[config.mk]
export PLATFORM = ihp-sg13g2
export DESIGN_NAME = id_ex_pipeline_register
export DESIGN_NICKNAME = d
export VERILOG_FILES = /design/src/rtl/id_ex_pipeline_register.sv
export SDC_FILE = /design/constraint.sdc
export NUM_CORES = 1
export LEC_CHECK = 0
export BUFFER_PORTS_ARGS = -buffer_cell sg13g2_buf_4
export CORE_MARGIN = 20
export CORE_UTILIZATION = 43
export DETAILED_ROUTE_END_ITERATION = 12
export PLACE_DENSITY = 0.78
export SYNTH_ARGS = -nofsm -noshare
export SYNTH_HDL_FRONTEND = slang
export SYNTH_SLANG_ARGS = --single-unit
export TNS_END_PERCENT = 10
[constraint.sdc]
create_clock -name CLK -period 0.8 [get_ports CLK]
set_input_delay 0.16 -clock CLK [delete_from_list [all_inputs] [get_ports CLK]]
set_output_delay 0.16 -clock CLK [all_outputs]
set_load 0.1 [all_outputs]
[src/rtl/id_ex_pipeline_register.sv]
// -----------------------------------------------------------------------------
// id_ex_pipeline_register
//
// ID->EX pipeline register of the 5-stage RV32 core. Every decode-stage data
// and control field is captured together on the rising clock edge and handed
// to the execute stage. While the memory system stalls (BUSYWAIT=1) the whole
// register holds. An asynchronous active-low RESET clears every field to zero,
// which the downstream stages treat as a bubble: no register write, no memory
// access and no branch.
//
// Ports
//   IN_INSTRUCTION   [4:0]         destination register index (rd)
//   IN_PC            [DATA_W-1:0]  PC of the instruction
//   IN_DATA1         [DATA_W-1:0]  rs1 read data
//   IN_DATA2         [DATA_W-1:0]  rs2 read data
//   IN_IMMEDIATE     [DATA_W-1:0]  sign-extended immediate
//   IN_DATA1ALUSEL   [1:0]         ALU operand-1 mux select
//   IN_DATA2ALUSEL   [1:0]         ALU operand-2 mux select
//   IN_DATA1BJSEL    [1:0]         branch-unit operand-1 mux select
//   IN_DATA2BJSEL    [1:0]         branch-unit operand-2 mux select
//   IN_ALU_OP        [4:0]         ALU operation code
//   IN_BRANCH_JUMP   [2:0]         branch/jump type
//   IN_DATAMEMSEL                  data-memory result select
//   IN_READ_WRITE    [3:0]         memory read/write control
//   IN_WB_SEL        [1:0]         write-back source select
//   IN_REG_WRITE_EN                register-file write enable
//   OUT_*                          registered copies of the IN_* fields
//   CLK                            clock, rising-edge active
//   RESET                          asynchronous reset, active low
//   BUSYWAIT                       1 = hold all outputs, 0 = capture
// -----------------------------------------------------------------------------
module id_ex_pipeline_register #(
   parameter int DATA_W = 32
) (
   input  logic [4:0]        IN_INSTRUCTION,
   input  logic [DATA_W-1:0] IN_PC,
   input  logic [DATA_W-1:0] IN_DATA1,
   input  logic [DATA_W-1:0] IN_DATA2,
   input  logic [DATA_W-1:0] IN_IMMEDIATE,
   input  logic [1:0]        IN_DATA1ALUSEL,
   input  logic [1:0]        IN_DATA2ALUSEL,
   input  logic [1:0]        IN_DATA1BJSEL,
   input  logic [1:0]        IN_DATA2BJSEL,
   input  logic [4:0]        IN_ALU_OP,
   input  logic [2:0]        IN_BRANCH_JUMP,
   input  logic              IN_DATAMEMSEL,
   input  logic [3:0]        IN_READ_WRITE,
   input  logic [1:0]        IN_WB_SEL,
   input  logic              IN_REG_WRITE_EN,
   output logic [4:0]        OUT_INSTRUCTION,
   output logic [DATA_W-1:0] OUT_PC,
   output logic [DATA_W-1:0] OUT_DATA1,
   output logic [DATA_W-1:0] OUT_DATA2,
   output logic [DATA_W-1:0] OUT_IMMEDIATE,
   output logic [1:0]        OUT_DATA1ALUSEL,
   output logic [1:0]        OUT_DATA2ALUSEL,
   output logic [1:0]        OUT_DATA1BJSEL,
   output logic [1:0]        OUT_DATA2BJSEL,
   output logic [4:0]        OUT_ALU_OP,
   output logic [2:0]        OUT_BRANCH_JUMP,
   output logic              OUT_DATAMEMSEL,
   output logic [3:0]        OUT_READ_WRITE,
   output logic [1:0]        OUT_WB_SEL,
   output logic              OUT_REG_WRITE_EN,
   input  logic              CLK,
   input  logic              RESET,
   input  logic              BUSYWAIT
);

   // All fields live in one packed record so capture, hold and clear always
   // act on the complete stage; a partial update cannot be written by accident.
   typedef struct packed {
      logic [4:0]        instruction;
      logic [DATA_W-1:0] pc;
      logic [DATA_W-1:0] data1;
      logic [DATA_W-1:0] data2;
      logic [DATA_W-1:0] immediate;
      logic [1:0]        data1_alu_sel;
      logic [1:0]        data2_alu_sel;
      logic [1:0]        data1_bj_sel;
      logic [1:0]        data2_bj_sel;
      logic [4:0]        alu_op;
      logic [2:0]        branch_jump;
      logic              data_mem_sel;
      logic [3:0]        read_write;
      logic [1:0]        wb_sel;
      logic              reg_write_en;
   } stage_t;

   stage_t w_in;
   stage_t r_stage;

   assign w_in = '{
      instruction   : IN_INSTRUCTION,
      pc            : IN_PC,
      data1         : IN_DATA1,
      data2         : IN_DATA2,
      immediate     : IN_IMMEDIATE,
      data1_alu_sel : IN_DATA1ALUSEL,
      data2_alu_sel : IN_DATA2ALUSEL,
      data1_bj_sel  : IN_DATA1BJSEL,
      data2_bj_sel  : IN_DATA2BJSEL,
      alu_op        : IN_ALU_OP,
      branch_jump   : IN_BRANCH_JUMP,
      data_mem_sel  : IN_DATAMEMSEL,
      read_write    : IN_READ_WRITE,
      wb_sel        : IN_WB_SEL,
      reg_write_en  : IN_REG_WRITE_EN
   };

   // Reset outranks the stall, so a reset that arrives mid-stall still
   // injects a bubble.
   always_ff @(posedge CLK or negedge RESET) begin
      if (!RESET) begin
         // NOTE: the all-zero reset value is what makes this a bubble; every
         // control field must clear, not only the write enables.
         r_stage <= '0;
      end else if (!BUSYWAIT) begin
         // NOTE: non-blocking so every flop samples the pre-edge inputs.
         r_stage <= w_in;
      end
   end

   assign OUT_INSTRUCTION  = r_stage.instruction;
   assign OUT_PC           = r_stage.pc;
   assign OUT_DATA1        = r_stage.data1;
   assign OUT_DATA2        = r_stage.data2;
   assign OUT_IMMEDIATE    = r_stage.immediate;
   assign OUT_DATA1ALUSEL  = r_stage.data1_alu_sel;
   assign OUT_DATA2ALUSEL  = r_stage.data2_alu_sel;
   assign OUT_DATA1BJSEL   = r_stage.data1_bj_sel;
   assign OUT_DATA2BJSEL   = r_stage.data2_bj_sel;
   assign OUT_ALU_OP       = r_stage.alu_op;
   assign OUT_BRANCH_JUMP  = r_stage.branch_jump;
   assign OUT_DATAMEMSEL   = r_stage.data_mem_sel;
   assign OUT_READ_WRITE   = r_stage.read_write;
   assign OUT_WB_SEL       = r_stage.wb_sel;
   assign OUT_REG_WRITE_EN = r_stage.reg_write_en;

endmodule

[ihp-sg13g2_excerpts/config.mk]
# From ihp-sg13g2/config.mk (excerpt)
# A value set with ?= is a default, which the design's own settings replace.
export DONT_USE_CELLS += \
sg13g2_lgcp_1 \
sg13g2_sighold \
sg13g2_slgcp_1 \
sg13g2_dfrbp_2
export IO_PLACER_V ?= Metal2
export IO_PLACER_H ?= Metal3
export CORE_MARGIN ?= 17.5
export PLACE_DENSITY ?= 0.65
export MIN_ROUTING_LAYER    ?= Metal2
export MAX_ROUTING_LAYER    ?= Metal5
[ihp-sg13g2_excerpts/tech.lef]
# From ihp-sg13g2/lef/sg13g2_tech.lef (excerpt)
LAYER Metal2
  TYPE ROUTING ;
  DIRECTION VERTICAL ;
  PITCH 0.48 ;
  WIDTH 0.20 ;
END Metal2
LAYER Metal3
  TYPE ROUTING ;
  DIRECTION HORIZONTAL ;
  PITCH 0.42 ;
  WIDTH 0.20 ;
END Metal3
LAYER Metal4
  TYPE ROUTING ;
  DIRECTION VERTICAL ;
  PITCH 0.48 ;
  WIDTH 0.20 ;
END Metal4
LAYER Metal5
  TYPE ROUTING ;
  DIRECTION HORIZONTAL ;
  PITCH 0.42 ;
  WIDTH 0.20 ;
END Metal5
# From ihp-sg13g2/lef/sg13g2_stdcell.lef (excerpt)
SITE CoreSite
  CLASS CORE ;
  SIZE 0.48 BY 3.78 ;
END CoreSite
[ihp-sg13g2_excerpts/setRC.tcl]
# From ihp-sg13g2/setRC.tcl (excerpt)
# kohm/um and pF/um, for estimates until the routed wires are extracted.
set_layer_rc -layer Metal2 -resistance 2.53519E-03 -capacitance 1.69121E-04
set_layer_rc -layer Metal3 -resistance 1.54329E-03 -capacitance 1.82832E-04
set_layer_rc -layer Metal4 -resistance 6.31424E-04 -capacitance 1.66454E-04
set_layer_rc -layer Metal5 -resistance 6.84051E-04 -capacitance 8.57431E-05
set_wire_rc -signal -resistance 2.07259E-03 -capacitance 1.73072E-04
set_wire_rc -clock -resistance 2.48603E-03 -capacitance 1.44812E-04
[ihp-sg13g2_excerpts/cells.lib]
/* Excerpt of the cell library that the flow read, with its values unchanged. Cells: for some kinds
   of gate, the type with the most total area after synthesis of the first run. Some cells of the
   worst setup path after layout of the first run are included. Some of that path's arcs have their
   delay table, in full. Other cells, attributes and tables are omitted. */
/* ihp-sg13g2/lib/sg13g2_stdcell_typ_1p20V_25C.lib */
library (sg13g2_stdcell_typ_1p20V_25C) {
  delay_model : table_lookup;
  capacitive_load_unit (1,pf);
  leakage_power_unit : "1pW";
  time_unit : "1ns";
  voltage_unit : "1V";
  nom_temperature : 25;
  nom_voltage : 1.2;
  operating_conditions (sg13g2_stdcell_typ_1p20V_25C) {
    process : 1;
    temperature : 25;
    voltage : 1.2;
  }
  lu_table_template (TIMING_DELAY_7x7ds1) {
    variable_1 : input_net_transition;
    variable_2 : total_output_net_capacitance;
  }
  cell (sg13g2_buf_16) {
    area : 45.36;
    cell_leakage_power : 1385.39;
    pin (X) {
      direction : "output";
      function : "A";
      timing () {
        related_pin : "A";
        timing_sense : positive_unate;
        timing_type : combinational;
        cell_rise (TIMING_DELAY_7x7ds1) {
          index_1 ("0.0186, 0.0966, 0.174, 0.3294, 0.6408, 1.263, 2.5074");
          index_2 ("0.001, 0.3744, 0.624, 1.0368, 1.728, 2.88, 4.8");
          values ( \
            "0.0559696, 0.129942, 0.174003, 0.246122, 0.366899, 0.567565, 0.901839", \
            "0.09361, 0.168776, 0.212744, 0.284899, 0.405533, 0.606663, 0.940961", \
            "0.118026, 0.195208, 0.238981, 0.311206, 0.431669, 0.632459, 0.966917", \
            "0.153532, 0.234971, 0.278392, 0.350112, 0.470125, 0.670778, 1.00496", \
            "0.20233, 0.294003, 0.336776, 0.408536, 0.527923, 0.72739, 1.06152", \
            "0.267844, 0.375442, 0.419163, 0.490642, 0.60992, 0.808407, 1.14129", \
            "0.357741, 0.487835, 0.534002, 0.609052, 0.728364, 0.926306, 1.25873" \
          );
        }
      }
    }
    pin (A) {
      direction : "input";
      capacitance : 0.0170499;
    }
  }
  cell (sg13g2_dfrbpq_1) {
    area : 48.9888;
    cell_leakage_power : 510.516;
    pin (Q) {
      direction : "output";
      function : "IQ";
    }
    pin (CLK) {
      direction : "input";
      capacitance : 0.00276968;
    }
    pin (D) {
      direction : "input";
      capacitance : 0.00141962;
    }
    pin (RESET_B) {
      direction : "input";
      capacitance : 0.00508666;
    }
    ff (IQ,IQN) {
      clear : "RESET_B'";
      clocked_on : "CLK";
      next_state : "D";
    }
  }
  cell (sg13g2_dfrbpq_2) {
    area : 50.8032;
    pin (Q) {
      direction : "output";
      function : "IQ";
      timing () {
        related_pin : "CLK";
        timing_sense : non_unate;
        timing_type : rising_edge;
        cell_rise (TIMING_DELAY_7x7ds1) {
          index_1 ("0.0186, 0.0966, 0.174, 0.3294, 0.6408, 1.263, 2.5074");
          index_2 ("0.001, 0.0468, 0.078, 0.1296, 0.216, 0.36, 0.6");
          values ( \
            "0.167479, 0.239245, 0.282804, 0.354412, 0.474129, 0.673521, 1.006", \
            "0.205028, 0.276785, 0.320311, 0.392013, 0.511729, 0.711206, 1.04357", \
            "0.230715, 0.302456, 0.345941, 0.417511, 0.537241, 0.736556, 1.0695", \
            "0.269105, 0.340814, 0.384362, 0.455974, 0.575667, 0.774967, 1.10725", \
            "0.3243, 0.396061, 0.439583, 0.511148, 0.630938, 0.830225, 1.16242", \
            "0.400433, 0.47233, 0.515871, 0.587529, 0.707205, 0.906748, 1.23883", \
            "0.502744, 0.575123, 0.618683, 0.690349, 0.810033, 1.00941, 1.34157" \
          );
        }
      }
    }
    pin (CLK) {
      direction : "input";
      capacitance : 0.00277906;
    }
    pin (D) {
      direction : "input";
      capacitance : 0.00142328;
    }
    pin (RESET_B) {
      direction : "input";
      capacitance : 0.00513072;
    }
    ff (IQ,IQN) {
      clear : "RESET_B'";
      clocked_on : "CLK";
      next_state : "D";
    }
  }
  cell (sg13g2_mux2_1) {
    area : 18.144;
    cell_leakage_power : 246.339;
    pin (X) {
      direction : "output";
      function : "(!S*A0)+(S*A1)";
    }
    pin (A0) {
      direction : "input";
      capacitance : 0.00278055;
    }
    pin (A1) {
      direction : "input";
      capacitance : 0.00288461;
    }
    pin (S) {
      direction : "input";
      capacitance : 0.00505031;
    }
  }
}
# Use of the excerpt's cells after synthesis of the first run
[synth_cell_usage]
columns = ["cell_type", "count", "total_area_um2"]
rows = [
  ["dfrbpq_1", 157, 7691.2],
  ["mux2_1", 157, 2848.6],
  ["buf_16", 13, 589.7],
  ["other types (2)", 5, 99.8],
  ["all cells", 332, 11229.3],
]

# Worst setup path after layout of the first run, arc by arc
# Loads are pin plus wire capacitance. Wire resistance can move a delay away from a plain table lookup.
[layout_launch]
path_kind = "register to output"
launch_clock_arrival_ns = 0.3693
[layout_path_arcs]
columns = ["cell_type", "pins", "edges", "wire_delay_in_ns", "input_slew_ns", "fanout", "load_pF", "arc_delay_ns", "out_arrival_ns"]
rows = [
  ["dfrbpq_2", "CLK -> Q", "rise -> rise", 0.0000, 0.0269, 2, 0.0355, 0.2249, 0.5942],
  ["buf_16", "A -> X", "rise -> rise", 0.0012, 0.0826, 1, 0.1106, 0.1071, 0.7025],
]
[layout_path_end]
t_arrival_ns = 0.7061
required_time_ns = 0.6400
setup_slack_ns = -0.0661

==> flow_summary_export.csv, run 1 <==
group,metric,value,unit
die,core,25600,sq um
run_status,violations,"max-fanout violations, negative setup slack",
die,rows,42,
critical_path,max_stage_delay,0.22,ns
die,num_tap_cells,0,
critical_path,path_buf_inv,1,
yosys,syn_area_per_cell,33.8,sq um
placed_design,placed_area,16200,sq um
cells_and_area,multi_input_area,2850,sq um
critical_path,cp.depth,1,
cts,clock_latency,0.37,ns
grt,grt_pass1_wl,56300,um
die,fp.dieH,202,um
cells_and_area,fillCellCount,468,
timing,skew,0,ns
hold_path,holdCritPathClass,"in -> reg",
placed_design,dp_cells,692,
critical_path,end_kind,"output pin",
yosys,syn_inst,332,
timing,worst_slack,-0.0661,ns
routing,vias,5383,
timing,slew_violations,0,
critical_path,worstReg2RegStart,"OUT_PC[28]",
critical_path,path_class,"reg -> out",
cells_and_area,drive_above_1_share,0.606,
routing,drc,0,
cts,cts_max_path_buffers,3,
critical_path,ff2ff_setup_slack,0.21,ns
timing,fin_crit_sh,1.08,
yosys,syn_area,11200,sq um
timing,tightest_slew,0.253,ns
timing,rsz0062_at_grt,"yes",
routing,drt_pre_antenna_iters,4,
placed_design,io_buffers,316,
timing,drv_fanout,1,
die,initial_core_util,0.439,
cells_and_area,layout_common_cells,"buf_4, buf_8, dfrbpq_2, mux2_1, dlygate4sd3_1",
routing,ant_nets,0,
grt,grt_usage,0.129,
timing,relSlewSlack,0.899,
critical_path,crit_slowest_cell,"dfrbpq_2",
yosys,synth_area_leaders,"dfrbpq_1, mux2_1, buf_16",
timing,period_needed,0.866,ns
grt,antenna_found_initial,0,
timing,fmax,1150,MHz
cells_and_area,design_area,23300,sq um
yosys,yosysTopAreaCellShare,0.685,
grt,gr-total-overflow,0,
die,io_pins,317,
die,floorplan.die.width,202,um
routing,avgRoutedWirePerCell,46.1,um
critical_path,cp.required,0.64,ns
critical_path,crit_family,"flip-flops",
cells_and_area,n_antenna_cell,0,
yosys,ys_types,5,
cells_and_area,layout.cells.non_filler,924,
cts,ctsRootBufferMaster,"buf_8",
cells_and_area,area_delta_synth_final,108,%
hold_path,min_path_cells,2,
power,pwr_density_cell,1210,nW/um^2
cts,ctsHtreeMaxLevel,5,
routing,viasPerCell,5.83,
cells_and_area,seqCellArea,7980,sq um
critical_path,reg2regPathDepth,2,
yosys,synth.largest_area_cell,"dfrbpq_1",
timing,setup_viol,157,
critical_path,crit_start,"OUT_IMMEDIATE[17]",
run,cap_violations,0,
cells_and_area,final_common_cell,"buf_4",
placed_design,finalWeightedCongestion,0.627,
power,ir_drop,20.2,mV
placed_design,dpl.hpwl,22700,um
cells_and_area,nets,1083,
grt,grt_pass1_vias,5873,
routing,drtIter0Drc,406,
run_status,status,"finished, violations left",
timing,hold_viol,0,
critical_path,worstPathMaxFanout,2,
cts,clk_pin_slew,0.03,ns
critical_path,cp-start-kind,"flip-flop",
cts,cts_sinks,157,
yosys,ys_seq_elements,157,
critical_path,cp.arrival,0.71,ns
power,leakagePower,0.552,uW
hold_path,hold_path_startpoint,"IN_PC[9]",
yosys,ys_warn_count,1,
yosys,yosysSeqAreaShare,0.685,
routing,finalWirelength,42600,um
grt,grt_max_degree,17,
cts,cts_tree,"built",
cells_and_area,final_util,0.911,
yosys,syn_nets,492,
die,dieArea,40600,sq um
critical_path,crit_chain,"buf_16",
cts,cts_buffers,49,
==> worst reg2reg max path: cells and delay by family, from the launching register on <==
| family | cells | stage delay [ns] |
|---|---|---|
| multiplexers | 1 | 0.16 |
| flip-flops | 1 | 0.21 |
| buffers and inverters | 1 | 0.10 |
==> metal layers <==
metal | GRT usage | vias to the layer above | wire [um]
Metal1 | - | 2495 | -
Metal2 | 0.353 | 2752 | 24900
Metal3 | 0.176 | 136 | 16100
Metal4 | 0.00734 | 0 | 1580
Metal5 | 0 | - | 0
==> cells in the mapped netlist, drive strengths merged <==
| cell type | instances |
|---|---|
| dfrbpq | 157 |
| mux2 | 157 |
| buf | 18 |
==> through the flow <==
| stage | setup WS (ns) | power, uW | hold WS, ns | TNS, ns |
|---|---|---|---|---|
| 2_1_floorplan | 0.0684 | 15000 | 0.257 | 0 |
| 3_3_place_gp | -0.0570 | 16800 | 0.311 | -1.82 |
| 3_5_place_dp | -0.0780 | 16800 | 0.312 | -2.99 |
| 4_1_cts | -0.0658 | 27400 | -0.0101 | -8.16 |
| 5_1_grt | -0.114 | 28800 | -0.0148 | -12.98 |
| 6_report | -0.0661 | 28200 | 0.00391 | -6.60 |
==> where the power goes <==
part	internal [uW]	total [uW]	switching, uW
clock network	5940	8950	3010
logic	3410	7110	3700
registers	11600	12200	602
total	20900	28200	7310
==> cell type report <==
cell class,instances,area share
sequential,157,0.342
timing repair buffer,558,0.471
multi-input combinational,157,0.122
clock buffer,49,0.0645
clock inverter,3,0.000700
==> logic make-up (layout without fill, tap and decap cells) <==
logic type  Yosys count  in the layout  share of synthesized area
mux                 157            157                      0.254
flops               157            157                      0.685
buf+inv              18            610                     0.0614
==> sequential cells by signal, summed over array words and instances, names as in the netlist, 3 cells and up <==
name,flops
OUT_ALU_OP,5
OUT_INSTRUCTION,5
OUT_BRANCH_JUMP,3
OUT_DATA1,32
OUT_IMMEDIATE,32
OUT_READ_WRITE,4
OUT_PC,32
OUT_DATA2,32
==> path summary, 6_finish.rpt <==
check,to
hold reg to reg,OUT_DATA1[4]
setup / recovery,OUT_IMMEDIATE[17]
hold / removal,OUT_PC[9]
setup reg to reg,OUT_PC[28]
max in group asynchronous,OUT_DATA1[26]
min in group asynchronous,OUT_DATA2[16]
==> repair_timing <==
item / CTS / global route
setup buffers: 12 / 12
gates resized for setup: 350 / 20
setup endpoints to repair: 157 / 157
hold endpoints to repair: 157 / 4
hold buffers: 152 / 4
No activity file was read; power rests on OpenSTA's default activity.
==> inputs of run 2 (changes only) <==
--- a/config.mk
+++ b/config.mk
@@ -9,6 +9,7 @@
 export CORE_MARGIN = 20
 export CORE_UTILIZATION = 43
 export DETAILED_ROUTE_END_ITERATION = 12
+export MAX_ROUTING_LAYER = Metal4
 export PLACE_DENSITY = 0.78
 export SYNTH_ARGS = -nofsm -noshare
 export SYNTH_HDL_FRONTEND = slang
==> flow_summary_export.csv, run 2 (synthesis gave the netlist of run 1 again) <==
group,metric,value,unit
die,fp.dieH,202,um
cts,cts_buffers,49,
routing,finalWirelength,42400,um
critical_path,crit_slowest_cell,"dfrbpq_2",
routing,avgRoutedWirePerCell,46.0,um
routing,drc,0,
critical_path,path_class,"reg -> out",
critical_path,cp.required,0.64,ns
die,io_pins,317,
hold_path,whs_endpoint,"OUT_PC[9]",
die,rows,42,
critical_path,crit_chain,"buf_16",
timing,drv_fanout,1,
power,leakagePower,0.553,uW
routing,viasPerCell,5.87,
critical_path,path_buf_inv,1,
critical_path,crit_start,"OUT_IMMEDIATE[17]",
critical_path,cp.arrival,0.71,ns
die,floorplan.die.width,202,um
cells_and_area,area_delta_synth_final,107,%
critical_path,cp.depth,1,
timing,worst_slack,-0.0693,ns
die,dieArea,40600,sq um
cells_and_area,drive_above_1_share,0.607,
critical_path,reg2regPathDepth,2,
grt,grt_max_degree,17,
timing,setup_viol,157,
placed_design,dp_cells,692,
run_status,status,"finished, violations left",
cts,ctsRootBufferMaster,"buf_8",
power,ir_drop,20.1,mV
cts,clk_pin_slew,0.03,ns
cells_and_area,layout_common_cells,"buf_8, buf_4, dfrbpq_2, mux2_1, dlygate4sd3_1",
timing,relSlewSlack,0.898,
cells_and_area,design_area,23300,sq um
cts,cts_tree,"built",
routing,ant_nets,0,
hold_path,holdCritPathClass,"in -> reg",
power,total_power,28200,uW
critical_path,worstReg2RegStart,"OUT_PC[28]",
timing,fin_crit_sh,1.09,
cts,clock_latency,0.37,ns
cells_and_area,nets,1082,
critical_path,max_stage_delay,0.23,ns
run_status,violations,"max-fanout violations, negative setup slack",
cells_and_area,fillCellCount,470,
critical_path,end_kind,"output pin",
timing,period_needed,0.869,ns
critical_path,cp-start-kind,"flip-flop",
hold_path,min_path_cells,2,
routing,drt_pre_antenna_iters,4,
timing,slew_violations,0,
hold_path,hold_path_startpoint,"IN_PC[9]",
cts,cts_sinks,157,
die,core,25600,sq um
critical_path,ff2ff_setup_slack,0.20,ns
placed_design,io_buffers,316,
cts,ctsHtreeMaxLevel,5,
critical_path,crit_family,"flip-flops",
power,pwr_density_cell,1210,nW/um^2
critical_path,worstPathMaxFanout,2,
timing,rsz0062_at_grt,"yes",
timing,tightest_slew,0.255,ns
cells_and_area,n_antenna_cell,0,
placed_design,placed_area,16200,sq um
placed_design,dpl.hpwl,22700,um
routing,vias,5414,
critical_path,r2r_end,"OUT_PC[28]",
grt,grt_pass1_wl,56600,um
cells_and_area,final_util,0.910,
placed_design,finalWeightedCongestion,0.789,
die,num_tap_cells,0,
grt,antenna_found_initial,0,
grt,grt_usage,0.179,
timing,whs,0.00140,ns
cells_and_area,layout.cells.non_filler,923,
timing,hold_viol,0,
timing,skew,0,ns
routing,drtIter0Drc,333,
die,initial_core_util,0.439,
timing,fmax,1150,MHz
cts,cts_max_path_buffers,3,
grt,grt_pass1_vias,5910,
run,cap_violations,0,
grt,gr-total-overflow,0,
[run 2: cell count changes in the layout (fill, tap and decap cells not counted), sizes merged]
cell  change
buf       -1
[run 2: worst max-delay path by stage]
stage / end
global route: OUT_DATA1[28]
CTS: OUT_DATA2ALUSEL[1]
floorplan: OUT_ALU_OP[0]
finish: OUT_IMMEDIATE[17]
detailed placement: OUT_IMMEDIATE[9]
global placement: OUT_DATA1[16]
[run 2: area by class of cell]
class	instances	area [sq um]	area share
multi-input combinational	157	2850	0.122
clock buffer	49	1500	0.0646
timing repair buffer	557	11000	0.470
sequential	157	7980	0.342
clock inverter	3	16.3	0.000701
[run 2: what timing repair did]
item | 4_1_cts | 5_1_grt
hold buffers | 152 | 4
hold endpoints to repair | 157 | 4
setup endpoints to repair | 157 | 157
resized for setup | 350 | 19
setup buffers | 12 | 11
[run 2: routing by layer]
layer   track usage  wire length, um
Metal2        0.353            24900
Metal4      0.00734             1540
Metal3        0.176            16000
Metal5            -                0
[run 2: metrics by stage]
stage	setup WS (ns)	TNS [ns]
floorplan	0.0684	0
global placement	-0.0570	-1.82
detailed placement	-0.0780	-2.99
CTS	-0.0658	-8.16
global route	-0.114	-12.96
finish	-0.0693	-6.88
[run 2: power breakdown]
part	internal (uW)	total [uW]	switching (uW)
logic	3400	7090	3690
registers	11600	12200	600
clock network	5950	8960	3020
total	20900	28200	7310
